### src/rtl/rfphoenix_vecmem_seq_if.sv
// rfphoenix_vecmem_seq_if: bundles the command, memory-request and
// memory-response signals of the vector gather/scatter sequencer.
// The slave modport is the sequencer's view; master is the view of
// whatever drives it (issue logic plus memory side).
interface rfphoenix_vecmem_seq_if #(
    parameter int NLANES = 16
);
    // command side
    logic                   start_i;
    logic                   ready_o;
    logic                   store_i;
    logic [3:0]             rid_i;
    logic [31:0]            base_i;
    logic [32*NLANES-1:0]   idx_i;
    logic [32*NLANES-1:0]   dat_i;
    logic [NLANES-1:0]      mask_i;
    logic                   abort_i;
    logic                   done_o;
    logic [32*NLANES-1:0]   res_o;

    // element request stream towards memory
    logic                   req_wr_o;
    logic                   req_full_i;
    logic                   req_store_o;
    logic [31:0]            req_adr_o;
    logic [31:0]            req_dat_o;
    logic [3:0]             req_rid_o;
    logic [3:0]             req_step_o;

    // element responses from memory
    logic                   resp_v_i;
    logic [3:0]             resp_rid_i;
    logic [3:0]             resp_step_i;
    logic [31:0]            resp_dat_i;

    modport slave (
        input  start_i, store_i, rid_i, base_i, idx_i, dat_i, mask_i, abort_i,
        output ready_o, done_o, res_o,
        output req_wr_o, req_store_o, req_adr_o, req_dat_o, req_rid_o, req_step_o,
        input  req_full_i,
        input  resp_v_i, resp_rid_i, resp_step_i, resp_dat_i
    );

    modport master (
        output start_i, store_i, rid_i, base_i, idx_i, dat_i, mask_i, abort_i,
        input  ready_o, done_o, res_o,
        input  req_wr_o, req_store_o, req_adr_o, req_dat_o, req_rid_o, req_step_o,
        output req_full_i,
        output resp_v_i, resp_rid_i, resp_step_i, resp_dat_i
    );
endinterface

### src/rtl/rfphoenix_vecmem_seq.sv
// rfphoenix_vecmem_seq: walks the lanes of a vector gather/scatter,
// issuing one element request per cycle (bounded by MAXOUT outstanding
// and memory backpressure) and collecting load responses into res_o.
// Optional feature macro: RFPHOENIX_VECMEM_MASKSKIP_EN -- when defined,
// masked-off lanes are skipped instead of issued.
module rfphoenix_vecmem_seq #(
    parameter int NLANES = 16,
    parameter int MAXOUT = 4
) (
    input logic                   clk_i,
    input logic                   rst_ni,
    rfphoenix_vecmem_seq_if.slave bus
);
    typedef enum logic [1:0] {S_IDLE, S_ISSUE, S_DRAIN, S_DONE} state_t;

    localparam logic [3:0] MAXOUT_C = 4'(MAXOUT);
    localparam logic [3:0] LAST_C   = 4'(NLANES - 1);

    state_t state_q, state_d;

    // operation captured at accept
    logic                    store_q;
    logic [3:0]              rid_q;
    logic [31:0]             base_q;
    logic [NLANES-1:0][31:0] idx_q;
    logic [NLANES-1:0][31:0] dat_q;
    logic [NLANES-1:0][31:0] res_q;
`ifdef RFPHOENIX_VECMEM_MASKSKIP_EN
    logic [NLANES-1:0]       mask_q;
`endif

    logic [3:0] step_q;   // next lane to consider
    logic [3:0] out_q;    // requests issued but not yet answered

    logic [3:0] cur;      // lane issued this cycle
    logic       cur_vld;  // some lane is still left to issue
    logic       cur_last; // cur is the final lane of this operation
    logic       accept;
    logic       issue;
    logic       resp_acc;

`ifdef RFPHOENIX_VECMEM_MASKSKIP_EN
    // Pick the lowest enabled lane at or above step, and note whether any enabled lane lies beyond it.
    always_comb begin
        cur      = '0;
        cur_vld  = 1'b0;
        cur_last = 1'b1;
        for (int n = NLANES - 1; n >= 0; n--) begin
            if (mask_q[n] && (n >= int'(step_q))) begin
                cur     = 4'(n);
                cur_vld = 1'b1;
            end
        end
        for (int n = 0; n < NLANES; n++) begin
            if (mask_q[n] && (n > int'(cur))) cur_last = 1'b0;
        end
    end
`else
    // Every lane issues in order; masking is resolved later at commit.
    always_comb begin
        cur      = step_q;
        cur_vld  = 1'b1;
        cur_last = (step_q == LAST_C);
    end
`endif

    assign accept = (state_q == S_IDLE) && bus.start_i;

    // Abort suppresses the request in the cycle it is raised.
    assign issue = (state_q == S_ISSUE) && cur_vld && !bus.req_full_i &&
                   (out_q < MAXOUT_C) && !bus.abort_i;

    // A response with nothing outstanding is only legal when it answers
    // the request going out in the very same cycle (zero-latency memory).
    assign resp_acc = bus.resp_v_i && !bus.abort_i &&
                      ((state_q == S_ISSUE) || (state_q == S_DRAIN)) &&
                      (bus.resp_rid_i == rid_q) &&
                      ((out_q != 4'd0) || issue);

    // Request outputs are only non-zero while a request is actually strobed.
    assign bus.req_wr_o    = issue;
    assign bus.req_store_o = issue & store_q;
    assign bus.req_adr_o   = issue ? (base_q + idx_q[cur]) : 32'd0;
    assign bus.req_dat_o   = issue ? dat_q[cur] : 32'd0;
    assign bus.req_rid_o   = issue ? rid_q : 4'd0;
    assign bus.req_step_o  = issue ? cur : 4'd0;
    assign bus.res_o       = res_q;

    // State register; reset drops any operation in flight.
    always_ff @(posedge clk_i or negedge rst_ni) begin
        if (!rst_ni) state_q <= S_IDLE;
        else         state_q <= state_d;
    end

    // Next-state and status outputs.
    always_comb begin
        state_d     = state_q;
        bus.ready_o = 1'b0;
        bus.done_o  = 1'b0;
        case (state_q)
            S_IDLE: begin
                bus.ready_o = 1'b1;
                if (bus.start_i) state_d = S_ISSUE;
            end
            S_ISSUE: begin
                if (bus.abort_i)                     state_d = S_IDLE;
                else if (!cur_vld)                   state_d = S_DRAIN;
                else if (issue && cur_last)          state_d = S_DRAIN;
            end
            S_DRAIN: begin
                if (bus.abort_i)                     state_d = S_IDLE;
                else if (out_q == 4'd0)              state_d = S_DONE;
            end
            S_DONE: begin
                bus.done_o = !bus.abort_i;
                state_d    = S_IDLE;
            end
            default: state_d = S_IDLE;
        endcase
    end

    // Operation capture, lane stepping, outstanding count and result collection.
    always_ff @(posedge clk_i or negedge rst_ni) begin
        if (!rst_ni) begin
            store_q <= 1'b0;
            rid_q   <= '0;
            base_q  <= '0;
            idx_q   <= '0;
            dat_q   <= '0;
            res_q   <= '0;
            step_q  <= '0;
            out_q   <= '0;
`ifdef RFPHOENIX_VECMEM_MASKSKIP_EN
            mask_q  <= '0;
`endif
        end else if (accept) begin
            store_q <= bus.store_i;
            rid_q   <= bus.rid_i;
            base_q  <= bus.base_i;
            idx_q   <= bus.idx_i;
            dat_q   <= bus.dat_i;
            res_q   <= '0;
            step_q  <= '0;
            out_q   <= '0;
`ifdef RFPHOENIX_VECMEM_MASKSKIP_EN
            mask_q  <= bus.mask_i;
`endif
        end else begin
            // the final lane leaves step parked rather than wrapping to 0
            if (issue) step_q <= cur_last ? cur : cur + 4'd1;

            if (issue && !resp_acc)      out_q <= out_q + 4'd1;
            else if (!issue && resp_acc) out_q <= out_q - 4'd1;

            if (resp_acc && !store_q) res_q[bus.resp_step_i] <= bus.resp_dat_i;
        end
    end
endmodule
### src/flat_wrapper.sv
// flat-port wrapper written by rule: the top's interface ports become plain ports
module rfphoenix_vecmem_seq_flat 
#(
    parameter int NLANES = 16,
    parameter int MAXOUT = 4
)
  (clk_i, rst_ni, bus_start_i, bus_store_i, bus_rid_i, bus_base_i, bus_idx_i, bus_dat_i, bus_mask_i, bus_abort_i, bus_ready_o, bus_done_o, bus_res_o, bus_req_wr_o, bus_req_store_o, bus_req_adr_o, bus_req_dat_o, bus_req_rid_o, bus_req_step_o, bus_req_full_i, bus_resp_v_i, bus_resp_rid_i, bus_resp_step_i, bus_resp_dat_i);
  rfphoenix_vecmem_seq_if #(.NLANES(NLANES)) bus_i ();
  input logic clk_i;
  input logic rst_ni;
  input wire logic [$bits(bus_i.start_i)-1:0] bus_start_i;
  input wire logic [$bits(bus_i.store_i)-1:0] bus_store_i;
  input wire logic [$bits(bus_i.rid_i)-1:0] bus_rid_i;
  input wire logic [$bits(bus_i.base_i)-1:0] bus_base_i;
  input wire logic [$bits(bus_i.idx_i)-1:0] bus_idx_i;
  input wire logic [$bits(bus_i.dat_i)-1:0] bus_dat_i;
  input wire logic [$bits(bus_i.mask_i)-1:0] bus_mask_i;
  input wire logic [$bits(bus_i.abort_i)-1:0] bus_abort_i;
  output wire logic [$bits(bus_i.ready_o)-1:0] bus_ready_o;
  output wire logic [$bits(bus_i.done_o)-1:0] bus_done_o;
  output wire logic [$bits(bus_i.res_o)-1:0] bus_res_o;
  output wire logic [$bits(bus_i.req_wr_o)-1:0] bus_req_wr_o;
  output wire logic [$bits(bus_i.req_store_o)-1:0] bus_req_store_o;
  output wire logic [$bits(bus_i.req_adr_o)-1:0] bus_req_adr_o;
  output wire logic [$bits(bus_i.req_dat_o)-1:0] bus_req_dat_o;
  output wire logic [$bits(bus_i.req_rid_o)-1:0] bus_req_rid_o;
  output wire logic [$bits(bus_i.req_step_o)-1:0] bus_req_step_o;
  input wire logic [$bits(bus_i.req_full_i)-1:0] bus_req_full_i;
  input wire logic [$bits(bus_i.resp_v_i)-1:0] bus_resp_v_i;
  input wire logic [$bits(bus_i.resp_rid_i)-1:0] bus_resp_rid_i;
  input wire logic [$bits(bus_i.resp_step_i)-1:0] bus_resp_step_i;
  input wire logic [$bits(bus_i.resp_dat_i)-1:0] bus_resp_dat_i;
  assign bus_i.start_i = bus_start_i;
  assign bus_i.store_i = bus_store_i;
  assign bus_i.rid_i = bus_rid_i;
  assign bus_i.base_i = bus_base_i;
  assign bus_i.idx_i = bus_idx_i;
  assign bus_i.dat_i = bus_dat_i;
  assign bus_i.mask_i = bus_mask_i;
  assign bus_i.abort_i = bus_abort_i;
  assign bus_ready_o = bus_i.ready_o;
  assign bus_done_o = bus_i.done_o;
  assign bus_res_o = bus_i.res_o;
  assign bus_req_wr_o = bus_i.req_wr_o;
  assign bus_req_store_o = bus_i.req_store_o;
  assign bus_req_adr_o = bus_i.req_adr_o;
  assign bus_req_dat_o = bus_i.req_dat_o;
  assign bus_req_rid_o = bus_i.req_rid_o;
  assign bus_req_step_o = bus_i.req_step_o;
  assign bus_i.req_full_i = bus_req_full_i;
  assign bus_i.resp_v_i = bus_resp_v_i;
  assign bus_i.resp_rid_i = bus_resp_rid_i;
  assign bus_i.resp_step_i = bus_resp_step_i;
  assign bus_i.resp_dat_i = bus_resp_dat_i;
  rfphoenix_vecmem_seq #(.NLANES(NLANES), .MAXOUT(MAXOUT)) u_core (.clk_i(clk_i), .rst_ni(rst_ni), .bus(bus_i));
endmodule
### config.mk
export PLATFORM = asap7
export DESIGN_NAME = rfphoenix_vecmem_seq_flat
export DESIGN_NICKNAME = d
export VERILOG_FILES = /design/src/rtl/rfphoenix_vecmem_seq_if.sv /design/src/rtl/rfphoenix_vecmem_seq.sv /design/src/flat_wrapper.sv
export SDC_FILE = /design/constraint.sdc
export NUM_CORES = 2
export LEC_CHECK = 0
export BUFFER_PORTS_ARGS = -buffer_cell BUFx3_ASAP7_75t_R
export CORE_AREA = 0.5 0.5 58.1 58.3
export CORNER = BC
export DETAILED_ROUTE_END_ITERATION = 8
export DIE_AREA = 0 0 58.6 58.8
export HOLD_SLACK_MARGIN = 2.0
export PLACE_DENSITY = 0.65
export SLEW_MARGIN = 0
export SYNTH_ARGS = -nofsm -noshare
export SYNTH_HDL_FRONTEND = slang
export SYNTH_SLANG_ARGS = --single-unit
### constraint.sdc
# times in ps, capacitances in fF
create_clock -name clk_i -period 780 [get_ports clk_i]
set_clock_uncertainty 5 [all_clocks]
set_input_delay 78 -clock clk_i [delete_from_list [all_inputs] [get_ports clk_i]]
set_output_delay 78 -clock clk_i [all_outputs]
set_load 10 [all_outputs]
==> flow_metrics.tcl <==
set metrics [dict create \
    status "complete, but fails checks" \
    violations "slew limit" \
    clock.fmax_mhz 1360 \
    netSwitchingFraction 0.3375 \
    clock_power_share 0.298 \
    synthTopCellsByArea "DFFASRHQNx1 (53%), AO21x1 (10%), NOR2x1 (6.3%), AO32x1 (5.3%), AND2x2 (4.4%)" \
    die_h_um 58.80 \
    power_density_mw_per_mm2 6222 \
    synth_seq_area_share 0.5254 \
    setup_viol 0 \
    drt_iter0_drc 3247 \
    async_reset_ff_frac 1.000 \
    mostFrequentLayoutCell "BUFx2" \
    drive_gt1_frac 0.4350 \
    comb_power_share 0.379 \
    routedWlPerCell_um 3.409 \
    die_area_mm2 0.003446 \
    maxSlewHeadroom -0.4966 \
    vias 107000 \
    power_frac_seq 0.323 \
    finish.net_count 14440 \
    p_leak_nw 819.9 \
    die_x_um 58.60 \
    antenna_cells 0 \
    startpoint_type "flop" \
    total_power_mw 9.891 \
    cap_violations 0 \
    wl_um 47800 \
    switching_power_mw 3.339 \
    avgSynthCellArea_um2 0.1463 \
    yosysTopAreaCell "DFFASRHQNx1" \
    setup_tns_ps 0 \
    cts_buffer_depth 4 \
    grt_pass1_vias 92400 \
    cts.clk_slew.worst_paths_ps 18 \
    grt_pass1_wl_um 64410 \
    cp_num_buf_inv 2 \
    worst-setup-path-type "reg -> out" \
    grt_max_degree 176 \
    num_rows 213 \
    n_fill_cell 15520 \
    ir_drop_mv 3.270 \
    synth_top_area_frac 0.5254 \
    p_int_mw 6.551 \
    core_area_mm2 0.003307 \
    portBuffers 1694 \
    cp_top_family "compound AO/OA/AOI/OAI gates" \
    clk_latency_ps 101 \
    min-delay-path-class "in -> reg" \
    ys.flop_type "DFFASRHQNx1" \
    syn_inst 7806 \
    max_stage_delay_ps 81 \
    finalHoldViolations 0 \
    final.period_utilization 0.9426 \
    dr_wl_m3_um 21730 \
    crit_arrival_ps 652 \
    crit_path_max_fanout 113 \
    worstPathRequired_ps 697 \
    cts_max_level 3 \
    first_pass_iters 5 \
    grtUsageTotal 0.1586 \
    routedLengthm2_um 13780 \
    start_util 0.3453 \
    rsz0062_at_grt "no" \
    ys_warn_count 1 \
    fin_crit_ps 735.2 \
    slew_violations 360 \
    place.gp.congestion 0.6636 \
    synth_area_mm2 0.001142 \
    drcViolationCount 0 \
    cts_buffers 91 \
    io_pins 1711 \
    grt_remaining_overflow 0 \
    wl_m4_um 9211 \
    ys_types 50 \
    tightest_slew_ps 478.9 \
    cts_root_buf "BUFx16f" \
    cts.sinks 1583 \
    syn_to_final_growth_pct 39.18 \
    mostFrequentLayoutCells "BUFx2 (2,692), BUFx3 (1,746), DFFASRHQNx1 (1,583), TIEHIx1 (1,583), AO21x1 (1,342)" \
    dp_hpwl_um 34460 \
    ant_nets 0 \
    end_kind "output pin" \
    crit_slowest_cell "DFFASRHQNx1" \
    critPathMostFrequentCell "AND2x2" \
    viasPerCell 7.628 \
    ys_ff_latch 1583 \
    cts_tree "done" \
    crit_chain "BUFx6f -> AND2x2 -> AO21x1 -> AO22x1 -> OR4x1 -> NAND2x1 -> NOR3x1 -> OA211x2 -> AO211x2 -> AO221x2 -> AO21x2 -> XNOR2x1 -> AND2x2 -> BUFx3" \
]
## per-stage QoR
step                hold WS [ps]  cell area (um^2)  cells  utilization  setup slack [ps]
finish                     10.43              1590  14020       0.4806             44.80
global route               1.512              1590  14020       0.4806             36.76
CTS                       -26.63              1558  13610       0.4712             43.96
detailed placement         35.97              1344  11180       0.4063             166.2
global placement           35.41              1340  11160       0.4053             169.0
floorplan                  33.99              1211   9388            -             299.9
## final timing paths
| path | from | end | slack, ps | cells past startpoint |
|---|---|---|---|---|
| setup / recovery | u_core.cur[0]$_DFFE_PN0P_ | bus_req_adr_o[23] | 45 | 14 |
| hold / removal | bus_dat_i[236] | u_core.dat_q[236]$_DFFE_PN0P_ | 10 | 4 |
| setup reg to reg | u_core.state_q[0]$_DFFE_PN0P_ | u_core.idx_q[2]$_DFFE_PN0P_ | 304 | 5 |
| hold reg to reg | u_core.out_q[1]$_DFFE_PN0P_ | u_core.out_q[1]$_DFFE_PN0P_ | 36 | 1 |
| max in group asynchronous | rst_ni | u_core.bus.res_o[331]$_DFFE_PN0P_ | 553 | 4 |
| min in group asynchronous | rst_ni | u_core.bus.res_o[302]$_DFFE_PN0P_ | 19 | 3 |
## power groups by stage
| stage | Clock [mW] | Combinational, mW | Sequential (mW) |
|---|---|---|---|
| floorplan | 0 | 2.45 | 3.18 |
| global placement | 0 | 3.05 | 3.23 |
| detailed placement | 0 | 3.09 | 3.23 |
| CTS | 2.94 | 3.59 | 3.18 |
| global route | 3.04 | 3.85 | 3.21 |
| finish | 2.95 | 3.75 | 3.19 |
## cell families after synthesis
| kind of cell | synth area share |
|---|---|
| AOI/OAI and AO/OA | 0.2244 |
| and+or+nand+nor | 0.1664 |
| xor gates and xnor gates | 0.005157 |
| other | 0.00003830 |
| buffers and inverters | 0.07601 |
| DFF | 0.5254 |
| adders and majority gates | 0.002540 |
## per-layer routing
metal,GRT usage,share of wire,up-vias
M1,-,-,35830
M6,0.001980,0.0019,16
M5,0.06415,0.062,85
M7,0,0.00013,-
M4,0.09629,0.19,1547
M2,0.3300,0.29,58090
M3,0.2972,0.45,11390
## cells in the mapped netlist, types with 3 or more instances
library cell  instances
AND2x2              579
AND3x1               84
AND4x1               19
AND5x1                3
AO211x2              14
AO21x1             1342
AO221x1               8
AO22x1               38
AO32x1              515
AO33x2                6
AOI211x1              5
AOI21x1              50
AOI221x1              3
AOI22x1              12
BUFx2               614
BUFx3                25
BUFx4f                4
BUFx6f               10
DFFASRHQNx1        1583
INVx1               863
MAJx2                19
NAND2x1             332
NAND3x1               9
NOR2x1              826
NOR3x1               16
OA211x2             365
OA21x2               69
OA22x2                3
OAI21x1              64
OR2x2                71
OR3x1               162
OR4x1                35
XNOR2x1               7
XNOR2x2              21
XOR2x2                7
## worst register-to-register path, stage delays in order, from the launching register on
cell and delay [ps]:
DFFASRHQNx1 62, AND3x4 57, BUFx6f 123, NOR2x1 184, AO21x1 19, BUFx2 15
## flip-flops by register name (all words and copies together), names as in the netlist
name,count
u_core.base_q,32
u_core.bus.res_o,512
u_core.cur,4
u_core.dat_q,512
u_core.idx_q,512
u_core.out_q,4
u_core.rid_q,4
u_core.state_q,2
u_core.store_q,1
## area by class of cell
type,instances,area (um^2),share of cell area
Clock buffer,130,45.24,0.02846
Clock inverter,28,3.951,0.002486
Inverter,866,38.05,0.02394
Multi-Input combinational cell,4703,455.4,0.2865
Sequential cell,1583,600.1,0.3775
Tap cell,641,18.69,0.01176
Tie cell,1583,69.24,0.04356
Timing Repair Buffer,4487,359.0,0.2258
## timing repair
item                                   4_1_cts  5_1_grt
hold buffers                              2270      409
resized for setup                            0        0
endpoints found under the hold margin     1514      495
setup buffers                                0        0
Note: power is estimated with default switching activity, not from simulation.
